## src/rtl/uart_pkg.sv

```systemverilog
// Shared UART TX/RX definitions: default frame width, serializer state type and
// bit-counter width helper.
package uart_pkg;

  localparam int DATA_WIDTH_DEF = 8;

  typedef enum logic [1:0] {
    IDLE   = 2'd0,
    LOADED = 2'd1,
    SHIFT  = 2'd2
  } ser_state_t;

  // One extra bit so the counter can hold DATA_WIDTH itself as its terminal value.
  function automatic int cnt_width(input int w);
    return $clog2(w) + 1;
  endfunction

  localparam int CNT_W_DEF = cnt_width(DATA_WIDTH_DEF);

endpackage

```

## src/rtl/ser_bit_counter.sv

```systemverilog
// Saturating frame bit counter with synchronous clear; term flags count == TERMINAL.
// Shared by the TX serializer and the RX deserializer.
module ser_bit_counter #(
  parameter int TERMINAL = 8,
  parameter int CNT_W    = $clog2(TERMINAL) + 1
) (
  input  logic             clk,
  input  logic             rst,
  input  logic             clr,
  input  logic             inc,
  output logic [CNT_W-1:0] count,
  output logic             term
);

  assign term = (count == CNT_W'(TERMINAL));

  always_ff @(posedge clk or posedge rst) begin
    if (rst) begin
      count <= '0;
    end else if (clr) begin
      count <= '0;
    end else if (inc && !term) begin
      count <= count + 1'b1;
    end
  end

endmodule

```

## src/rtl/serializer.sv

```systemverilog
// UART TX data serializer: loads a byte when idle, shifts it out one bit per enabled
// clock and pulses done with the last bit. Define SERIALIZER_MSB_FIRST_EN for MSB-first.
module serializer
  import uart_pkg::*;
#(
  parameter int DATA_WIDTH = DATA_WIDTH_DEF
) (
  input  logic                  clk,
  input  logic                  rst,
  input  logic [DATA_WIDTH-1:0] data_in,
  input  logic                  valid,
  input  logic                  busy,
  input  logic                  enable,
  output logic                  data_out,
  output logic                  done
);

  localparam int CNT_W = cnt_width(DATA_WIDTH);

  ser_state_t            state;
  logic [DATA_WIDTH-1:0] shift_reg;
  logic [DATA_WIDTH-1:0] shift_nxt;
  logic                  out_bit;
  logic [CNT_W-1:0]      bit_cnt;
  logic                  cnt_term;
  logic                  cnt_inc;
  logic                  cnt_clr;
  logic                  load_ok;
  logic                  last_bit;

`ifdef SERIALIZER_MSB_FIRST_EN
  assign out_bit   = shift_reg[DATA_WIDTH-1];
  assign shift_nxt = {shift_reg[DATA_WIDTH-2:0], 1'b0};
`else
  assign out_bit   = shift_reg[0];
  assign shift_nxt = {1'b0, shift_reg[DATA_WIDTH-1:1]};
`endif

  assign load_ok  = valid && !busy;
  assign last_bit = (bit_cnt == CNT_W'(DATA_WIDTH - 1));
  assign cnt_inc  = enable && ((state == LOADED) || ((state == SHIFT) && !cnt_term));
  assign cnt_clr  = (state == SHIFT) && cnt_term;

  ser_bit_counter #(
    .TERMINAL (DATA_WIDTH),
    .CNT_W    (CNT_W)
  ) u_bit_counter (
    .clk   (clk),
    .rst   (rst),
    .clr   (cnt_clr),
    .inc   (cnt_inc),
    .count (bit_cnt),
    .term  (cnt_term)
  );

  always_ff @(posedge clk or posedge rst) begin
    if (rst) begin
      state     <= IDLE;
      shift_reg <= '0;
      data_out  <= 1'b0;
      done      <= 1'b0;
    end else begin
      done <= 1'b0;
      case (state)
        IDLE: begin
          data_out <= 1'b0;
          if (load_ok) begin
            shift_reg <= data_in;
            state     <= LOADED;
          end
        end
        LOADED: begin
          if (enable) begin
            data_out  <= out_bit;
            shift_reg <= shift_nxt;
            state     <= SHIFT;
          end
        end
        SHIFT: begin
          // Counter at terminal means done is high now: return to idle, allowing a
          // back-to-back load on this same edge.
          if (cnt_term) begin
            data_out <= 1'b0;
            state    <= IDLE;
            if (load_ok) begin
              shift_reg <= data_in;
              state     <= LOADED;
            end
          end else if (enable) begin
            data_out  <= out_bit;
            shift_reg <= shift_nxt;
            done      <= last_bit;
          end
        end
        default: begin
          data_out <= 1'b0;
          state    <= IDLE;
        end
      endcase
    end
  end

endmodule

```

## config.mk

```make
export PLATFORM = ihp-sg13g2
export DESIGN_NAME = serializer
export DESIGN_NICKNAME = d
export VERILOG_FILES = /design/src/rtl/uart_pkg.sv /design/src/rtl/ser_bit_counter.sv /design/src/rtl/serializer.sv
export SDC_FILE = /design/constraint.sdc
export NUM_CORES = 1
export LEC_CHECK = 0
export BUFFER_PORTS_ARGS = -buffer_cell sg13g2_buf_2
export CORE_AREA = 18 18 81 84
export CTS_BUF_LIST = sg13g2_buf_16
export DETAILED_ROUTE_END_ITERATION = 10
export DIE_AREA = 0 0 99 102
export MAX_ROUTING_LAYER = Metal4
export PLACE_DENSITY = 0.61
export SKIP_LAST_GASP = 1
export SLEW_MARGIN = 20
export SYNTH_ARGS = -nofsm -noshare
export SYNTH_HDL_FRONTEND = slang
export SYNTH_SLANG_ARGS = --single-unit
```

## constraint.sdc

```tcl
create_clock -name clk -period 0.9 [get_ports clk]
set_input_delay 0.18 -clock clk [delete_from_list [all_inputs] [get_ports clk]]
set_output_delay 0.18 -clock clk [all_outputs]
set_load 0.02 [all_outputs]
```

==> results.ini, run 1 <==
[outcome]
status=complete, but fails checks
violations=setup timing

[clocking]
h-tree-depth=2
cts_sinks=16
clkSlewWorstSetupHoldPaths_ps=20
cts_root_buf=buf_16
cts_buffers=5
clk_latency_ps=130
cts_tree=done
clockBufferDepth=2

[synth]
syn-mean-instance-area_um2=17.2
synth_area_um2=1500
synth_cells=87
ys_warn_count=1
synthDistinctLibCells=26
seq_area_frac_synth_pct=52.4
ys.flop_type=dfrbpq_1
synth_seq_cells=16
syn_nets=100

[job]
drv_cap=0

[floorplanning]
nWellTaps=0
die_x_um=99
core_area_um2=4010
fp.dieH_um=102
ioPinCount=15
start_util_pct=37.3
die-area_um2=10100
rows=17

[timing]
drv_fanout=0
slew_viol_final=0
timing.final.hold_violations=0
final.min_clock_period_ps=930
rsz0062_at_grt=yes
relSlewSlack_pct=94.0
fin_ws_ps=-29.9
fin_skew_ps=1.33
worst_pin_slew_ps=150
setup_viol=7
fmax_ghz=1.08
post-route-period-util_pct=103

[setup_path]
critical_path_class=reg -> reg
critPathArrivalTime_ps=910
crit_top_cell=a221oi_1
path_cells=or2_1 > o21ai_1 > a221oi_1 > buf_4 > a221oi_1
startpoint_type=register
crit_path_max_fanout=7
crit_slowest_cell=dfrbpq_2
critical_path_required_ps=880
max_stage_delay_ps=180
cp-end-kind=register

[detailed_routing]
vias=721
drt_iter0_drc=43
postRouteWirelength_um=2620
wl_per_cell_um=20.4
drt-vias-per-instance=5.63
first_pass_iters=4
route.detailed.drc=0
ant_nets=0

[final_layout]
antenna_cells=0
final_nets=140
area_delta_synth_final_pct=35.6
fill_cells=233
largest_reg_flops=8
drive_gt1_share_pct=28.1

[placement]
place_ws_ps=-47.6
dpl.hpwl_um=2020
gp_congestion=0.609
numPortBuffers=14

[power_and_ir_drop]
p_leak_uw=0.138
finalPower_uw=3350
p_per_area_nw_per_um2=1650
vdd_drop_max_v=0.0119

[global_route]
grt.overflow.total=0
grt_pass1_wl_um=4400
antenna_found_initial=0
grt_pass1_vias=727
grt_max_degree=9
grt_usage_pct=5.73

[min_path]
min_path_type=in -> reg

## area by class of cell
cell class              count  area, um^2  share of cell area (%)
multi-input cells          51         572                    28.2
clock inverters             3        16.3                   0.806
clock buffers               5         227                    11.2
flip-flops and latches     16         789                    38.9
repair buffers             36         330                    16.3
inverters                  17        92.5                    4.57
## final timing paths
kind | start | depth (start not counted) | end | slack, ps
min in group asynchronous | rst | 2 | shift_reg[7] | 270
setup reg to reg | u_bit_counter.count[1] | 5 | shift_reg[5] | -30
hold reg to reg | shift_reg[1] | 2 | shift_reg[0] | 290
setup / recovery | u_bit_counter.count[1] | 5 | shift_reg[5] | -30
max in group asynchronous | rst | 3 | shift_reg[4] | 420
hold / removal | data_in[2] | 3 | shift_reg[2] | 230
## layer usage
layer	track usage [%]	share of wire [%]	routed length [um]	vias to the layer above
Metal5	-	0	0	-
Metal4	0	1.6	43	0
Metal3	6.47	46	1190	10
Metal2	10.5	53	1380	313
Metal1	-	-	-	398
## power breakdown
part | internal (uW) | switching (uW)
registers | 1390 | 113
clock network | 817 | 255
logic | 412 | 364
## synth_stat cells (all sizes together), types with 2 or more instances
library cell  count  area (um^2)
a21oi            12          109
dfrbpq           16          784
o21ai             4         36.3
buf               3         47.2
nand2b            3         32.7
xnor2             2         29.0
mux2              3         56.2
inv              17         92.5
nor2              2         14.5
nand2             3         25.4
nor3              2         18.1
nor2b             3         30.8
a21o              2         25.4
a221oi            9          131
## timing repair
item,CTS,global route
setup endpoints to repair,8,11
pin swaps,3,5
setup buffers,4,1
hold buffers,0,0
resized for setup,1,1
## worst max-delay path: cells and delay by family (launching register included)
family	cells	cell delay, ps
DFF	1	180
and+or+nand+nor	1	120
buffers and inverters	1	120
AOI/OAI and AO/OA	3	360
## through the flow
| step | cells | instance area, um^2 | hold WS [ps] | TNS [ps] | utilization (%) |
|---|---|---|---|---|---|
| 4_1_cts | 130 | 2040 | 216 | -223 | 50.8 |
| 5_1_grt | 128 | 2030 | 226 | -777 | 50.5 |
| 2_1_floorplan | 87 | 1500 | 261 | 0 | - |
| 6_report | 128 | 2030 | 226 | -128 | 50.5 |
| 3_3_place_gp | 118 | 1760 | 272 | -19.8 | 44.0 |
| 3_5_place_dp | 118 | 1760 | 281 | -224 | 44.0 |
## cells in the final DEF (no fill, tap or decap)
| cell | synthesis | routed |
|---|---|---|
| nand2_2 | 1 | 1 |
| buf_2 | 1 | 21 |
| a21o_1 | 2 | 2 |
| nor2b_1 | 2 | 2 |
| buf_8 | 1 | 1 |
| nor2_1 | 2 | 2 |
| nand4_1 | 1 | 1 |
| nor2b_2 | 1 | 1 |
| nand3b_1 | 1 | 1 |
| buf_16 | 0 | 5 |
| nand2_1 | 2 | 2 |
| dfrbpq_1 | 16 | 13 |
| buf_4 | 1 | 2 |
| and3_1 | 1 | 1 |
| nand2b_2 | 1 | 1 |
| dfrbpq_2 | 0 | 3 |
| o21ai_1 | 4 | 4 |
| xnor2_1 | 2 | 2 |
| inv_1 | 17 | 20 |
| a221oi_1 | 9 | 9 |
| nand2b_1 | 2 | 2 |
| nor3_1 | 2 | 2 |
| mux2_2 | 1 | 1 |
| nand3_1 | 1 | 1 |
| and2_1 | 1 | 1 |
| or2_1 | 1 | 1 |
| buf_1 | 0 | 12 |
| mux2_1 | 2 | 2 |
| a21oi_1 | 12 | 12 |
## cells by family (layout without fill, tap and decap cells)
family                 count (synthesis)  in the layout  share of synthesized area [%]
multiplexers                           3              3                           3.76
AO/OA/AOI/OAI                         27             27                           20.1
AND/OR/NAND/NOR                       19             19                           12.4
buffers and inverters                 20             61                           9.34
XOR/XNOR                               2              2                           1.94
flip-flops                            16             16                           52.4
Note: power is estimated with default switching activity, not from simulation.
==> run 2: changes to the inputs <==
--- a/config.mk
+++ b/config.mk
@@ -11,7 +11,7 @@
 export DETAILED_ROUTE_END_ITERATION = 10
 export DIE_AREA = 0 0 99 102
 export MAX_ROUTING_LAYER = Metal4
-export PLACE_DENSITY = 0.61
+export PLACE_DENSITY = 0.59
 export SKIP_LAST_GASP = 1
 export SLEW_MARGIN = 20
 export SYNTH_ARGS = -nofsm -noshare
==> constraint.sdc (replaced) <==
create_clock -name clk -period 1.2 [get_ports clk]
set_input_delay 0.24 -clock clk [delete_from_list [all_inputs] [get_ports clk]]
set_output_delay 0.24 -clock clk [all_outputs]
set_load 0.02 [all_outputs]
==> results.ini, run 2 (synthesis results as in run 1) <==
[timing]
final.min_clock_period_ps=1060  ; +125 ps
worst_pin_slew_ps=238  ; +87.5 ps
rsz0062_at_grt=no
slew_viol_final=0  ; unchanged
fin_setup_tns_ps=0  ; +128 ps
post-route-period-util_pct=87.9  ; -15 points
setup_viol=0  ; -7
fin_hold_ws_ps=287  ; +61.0 ps
relSlewSlack_pct=90.5  ; -3.5 points
drv_fanout=0  ; unchanged
fin_skew_ps=1.13  ; -0.199 ps
timing.final.hold_violations=0  ; unchanged
fmax_ghz=0.948  ; -12%

[setup_path]
crit_path_max_fanout=7  ; unchanged
startpoint_type=register
critical_path_class=reg -> reg
reg2reg_slack_ps=140  ; +170 ps
critPathArrivalTime_ps=1050  ; +140 ps
reg2reg_depth=5  ; unchanged
cp-end-kind=register
critical_path_required_ps=1200  ; +320 ps

[detailed_routing]
drt-vias-per-instance=6.05  ; +7.3%
vias=653  ; -9.4%
wl_per_cell_um=24.0  ; +17%
postRouteWirelength_um=2590  ; -0.96%
ant_nets=0  ; unchanged
first_pass_iters=4  ; unchanged
drt_iter0_drc=104  ; +140%
route.detailed.drc=0  ; unchanged

[power_and_ir_drop]
seqPwrFrac_pct=48.2  ; +3.4 points
intPower_uw=1860  ; -29%
swShare_pct=21.9  ; about the same
power_frac_comb_pct=18.6  ; -4.6 points
vdd_drop_max_v=0.0184  ; +55%
p_leak_uw=0.146  ; +5.6%
clkPwrFrac_pct=33.2  ; +1.2 points
p_per_area_nw_per_um2=1290  ; -22%
power_switching_uw=520  ; -29%

[global_route]
grt_usage_pct=5.64  ; -0.086 points
grt_max_degree=9  ; unchanged
grt.overflow.total=0  ; unchanged
antenna_found_initial=0  ; unchanged
grt_pass1_vias=678  ; -6.7%
grt_pass1_wl_um=4250  ; -3.4%

[final_layout]
area_delta_synth_final_pct=23.1
final_cell_mix=17 x inv_1, 16 x dfrbpq_1, 15 x buf_2
largest_reg_flops=8  ; unchanged
fin_util_pct=45.9  ; -4.7 points
antenna_cells=0  ; unchanged
drive_gt1_share_pct=22.2  ; -5.9 points
final_nets=123  ; -12%
final_common_cell=inv_1
fill_cells=251  ; +7.7%

[min_path]
min_path_type=in -> reg
whs_path_depth=3  ; unchanged

[placement]
dpl.hpwl_um=1930  ; -4.3%
gp_congestion=0.571  ; -6.3%
numPortBuffers=14  ; unchanged

[clocking]
h-tree-depth=2  ; unchanged
cts_sinks=16  ; unchanged
clk_latency_ps=130  ; about the same
clkSlewWorstSetupHoldPaths_ps=20  ; about the same
cts_buffers=5  ; unchanged
cts_root_buf=buf_16
cts_tree=done
clockBufferDepth=2  ; unchanged
postCtsResizedCells=0  ; -1

[floorplanning]
die_x_um=99  ; unchanged
fp.dieH_um=102  ; unchanged
core_area_um2=4010  ; unchanged
ioPinCount=15  ; unchanged
rows=17  ; unchanged
nWellTaps=0  ; unchanged
start_util_pct=37.3  ; unchanged
die-area_um2=10100  ; unchanged

[outcome]
status=complete, no violations

[job]
drv_cap=0  ; unchanged

==> run 2: metrics by stage <==
step | cells | power (uW) | instance area [um^2] | setup WS [ps]
6_report | 108 | 2380 | 1840 | 145
3_3_place_gp | 102 | 1560 | 1600 | 54.2
3_5_place_dp | 102 | 1580 | 1600 | 16.9
2_1_floorplan | 87 | 1480 | 1500 | 297
5_1_grt | 108 | 2490 | 1840 | 38.2
4_1_cts | 107 | 2390 | 1830 | 19.4
==> run 2: timing repair <==
action / 4_1_cts / 5_1_grt
setup endpoints to repair: 0 / 7
setup buffers: 0 / 1
hold buffers: 0 / 0
==> run 2: critical path, stage by stage (launching register included) <==
cell and delay (ps):
dfrbpq_1 220, or2_1 150, o21ai_1 120, and2_1 160, buf_1 170, a221oi_1 110
==> run 2: layout make-up <==
class	instances	area (um^2)	share of cell area, %
Sequential cell	16	784	42.6
Multi-Input combinational cell	51	572	31.1
Timing Repair Buffer	19	165	8.97
Inverter	17	92.5	5.03
Clock buffer	5	227	12.3
==> run 2: final timing paths <==
| path | to | from |
|---|---|---|
| hold / removal | shift_reg[4] | data_in[4] |
| hold reg to reg | shift_reg[0] | shift_reg[1] |
| max in group asynchronous | shift_reg[5] | rst |
| setup / recovery | shift_reg[1] | u_bit_counter.count[0] |
| setup reg to reg | shift_reg[1] | u_bit_counter.count[0] |
| min in group asynchronous | u_bit_counter.count[0] | rst |
==> run 2: power by group through the flow <==
| stage | logic [uW] | registers, uW | clock network, uW |
|---|---|---|---|
| floorplan | 356 | 1130 | 0 |
| global placement | 417 | 1140 | 0 |
| detailed placement | 431 | 1150 | 0 |
| CTS | 431 | 1150 | 803 |
| global route | 493 | 1170 | 823 |
| finish | 441 | 1150 | 789 |
==> run 2: per-layer routing <==
metal / vias up / GRT usage (%) / wire length, um
Metal1: 356 / - / -
Metal2: 289 / 10.5 / 1410
Metal3: 8 / 6.24 / 1130
Metal4: 0 / 0 / 47
Metal5: - / - / 0
==> run 3: changes to the inputs <==
--- a/config.mk
+++ b/config.mk
@@ -7,7 +7,6 @@
 export LEC_CHECK = 0
 export BUFFER_PORTS_ARGS = -buffer_cell sg13g2_buf_2
 export CORE_AREA = 18 18 81 84
-export CTS_BUF_LIST = sg13g2_buf_16
 export DETAILED_ROUTE_END_ITERATION = 10
 export DIE_AREA = 0 0 99 102
 export MAX_ROUTING_LAYER = Metal4
==> results.ini, run 3 (synthesis results as in run 1) <==
[clocking]
clkSlewWorstSetupHoldPaths_ps=50  ; +30 ps
clk_latency_ps=180  ; +50 ps
cts_root_buf=buf_2
cts_tree=done
cts_sinks=16  ; unchanged
h-tree-depth=2  ; unchanged
hold_buffers=0  ; unchanged
cts_buffers=5  ; unchanged
clockBufferDepth=2  ; unchanged

[setup_path]
reg2reg_slack_ps=140  ; about the same
cp-end-kind=register
crit_slowest_cell=dfrbpq_1
critical_path_class=reg -> reg
critical_path_required_ps=1250  ; +50 ps
max_stage_delay_ps=230  ; about the same
critPathArrivalTime_ps=1120  ; +70 ps
startpoint_type=register
reg2reg_depth=5  ; unchanged
path_cells=or2_1 > o21ai_1 > and2_1 > buf_1 > a221oi_1
crit_path_max_fanout=7  ; unchanged

[detailed_routing]
route.detailed.drc=0  ; unchanged
drt-vias-per-instance=5.98  ; -1.1%
drt_iter0_drc=60  ; -42%
drt-metal2-wl_um=1360  ; -3.5%
vias=646  ; -1.1%
first_pass_iters=4  ; unchanged
wl_metal3_um=1160  ; +2.8%
wl_metal4_um=26  ; -45%
ant_nets=0  ; unchanged
wl_per_cell_um=23.6  ; -1.5%
postRouteWirelength_um=2550  ; -1.5%

[global_route]
grt.overflow.total=0  ; unchanged
grt_usage_pct=5.51  ; -0.13 points
grt_max_degree=9  ; unchanged
antenna_found_initial=0  ; unchanged
grt_pass1_wl_um=4180  ; -1.7%
grt_pass1_vias=677  ; -0.15%

[final_layout]
drive_gt1_share_pct=22.2  ; unchanged
final_nets=123  ; unchanged
largest_reg_flops=8  ; unchanged
fin_cells=108  ; unchanged
antenna_cells=0  ; unchanged
final_common_cell=buf_2
fill_cells=261  ; +4.0%
multi_input_area_um2=572  ; unchanged
final_cell_mix=20 x buf_2, 17 x inv_1, 16 x dfrbpq_1
area_delta_synth_final_pct=10.9
fin_util_pct=41.4  ; -4.5 points
seq_area_um2=784  ; unchanged

[placement]
gp_congestion=0.571  ; unchanged
dpl.hpwl_um=1930  ; unchanged
place_inst=102  ; unchanged
numPortBuffers=14  ; unchanged

[power_and_ir_drop]
p_per_area_nw_per_um2=1070  ; -17%
p_leak_uw=0.152  ; +4.6%
vdd_drop_max_v=0.0122  ; -34%

[outcome]
status=complete, no violations

[floorplanning]
start_util_pct=37.3  ; unchanged
nWellTaps=0  ; unchanged
ioPinCount=15  ; unchanged
rows=17  ; unchanged
fp.dieH_um=102  ; unchanged
core_area_um2=4010  ; unchanged
die_x_um=99  ; unchanged
die-area_um2=10100  ; unchanged

[timing]
fin_setup_tns_ps=0  ; unchanged
worst_pin_slew_ps=235  ; -3.29 ps
drv_fanout=0  ; unchanged
relSlewSlack_pct=90.6  ; +0.13 points
fmax_ghz=0.940  ; -0.87%
fin_skew_ps=5.26  ; +4.13 ps
post-route-period-util_pct=88.7  ; +0.77 points
rsz0062_at_grt=no
slew_viol_final=0  ; unchanged
setup_viol=0  ; unchanged
final.min_clock_period_ps=1060  ; +9.27 ps
timing.final.hold_violations=0  ; unchanged

[min_path]
whs_path_depth=3  ; unchanged
min_path_type=in -> reg

[job]
drv_cap=0  ; unchanged

==> run 3: changes by cell type in the layout (fill, tap and decap cells not counted) <==
cell | previous run | this run
buf_2 | 15 | 20
buf_16 | 5 | 0
==> run 3: worst paths after layout <==
check	start	to
max	u_bit_counter.count[0]	shift_reg[3]
min	data_in[6]	shift_reg[6]
max reg2reg	u_bit_counter.count[0]	shift_reg[3]
min reg2reg	shift_reg[1]	shift_reg[0]
max in group asynchronous	rst	shift_reg[5]
min in group asynchronous	rst	u_bit_counter.count[0]
==> run 3: final cells by class <==
| cell class | count | area share, % |
|---|---|---|
| repair buffers | 19 | 9.96 |
| clock buffers | 5 | 2.74 |
| inverters | 17 | 5.58 |
| flip-flops and latches | 16 | 47.3 |
| multi-input cells | 51 | 34.5 |
==> run 3: metrics by stage <==
stage          hold WS (ps)  cell area [um^2]  total power, uW  setup slack, ps
2_1_floorplan           265              1500             1480              297
3_3_place_gp            273              1600             1560             54.2
3_5_place_dp            279              1600             1580             16.9
4_1_cts                 218              1650             1780             13.3
5_1_grt                 215              1660             1880             27.1
6_report                228              1660             1780              136
==> run 3: per-layer routing <==
layer | share of wire, % | vias up | track usage, %
Metal5 | 0 | - | -
Metal1 | - | 354 | -
Metal3 | 46 | 8 | 6.35
Metal4 | 1.0 | 0 | 0
Metal2 | 53 | 284 | 9.97
==> run 3: power by group <==
group / switching (uW) / internal (uW) / total [uW]
combinational: 221 / 220 / 441
sequential: 114 / 1030 / 1140
clock: 113 / 82.3 / 195
==> run 3: repair_timing <==
| action | 4_1_cts | 5_1_grt |
|---|---|---|
| setup endpoints to repair | 0 | 7 |
| setup buffers | 0 | 1 |
| gates resized for setup | 0 | 0 |
==> run 3: worst max-delay path, delay by kind of cell, from the launching register on <==
| family | cells | cell delay (ps) |
|---|---|---|
| buffers and inverters | 1 | 170 |
| flip-flops | 1 | 230 |
| AO/OA/AOI/OAI | 2 | 230 |
| AND/OR/NAND/NOR | 2 | 310 |
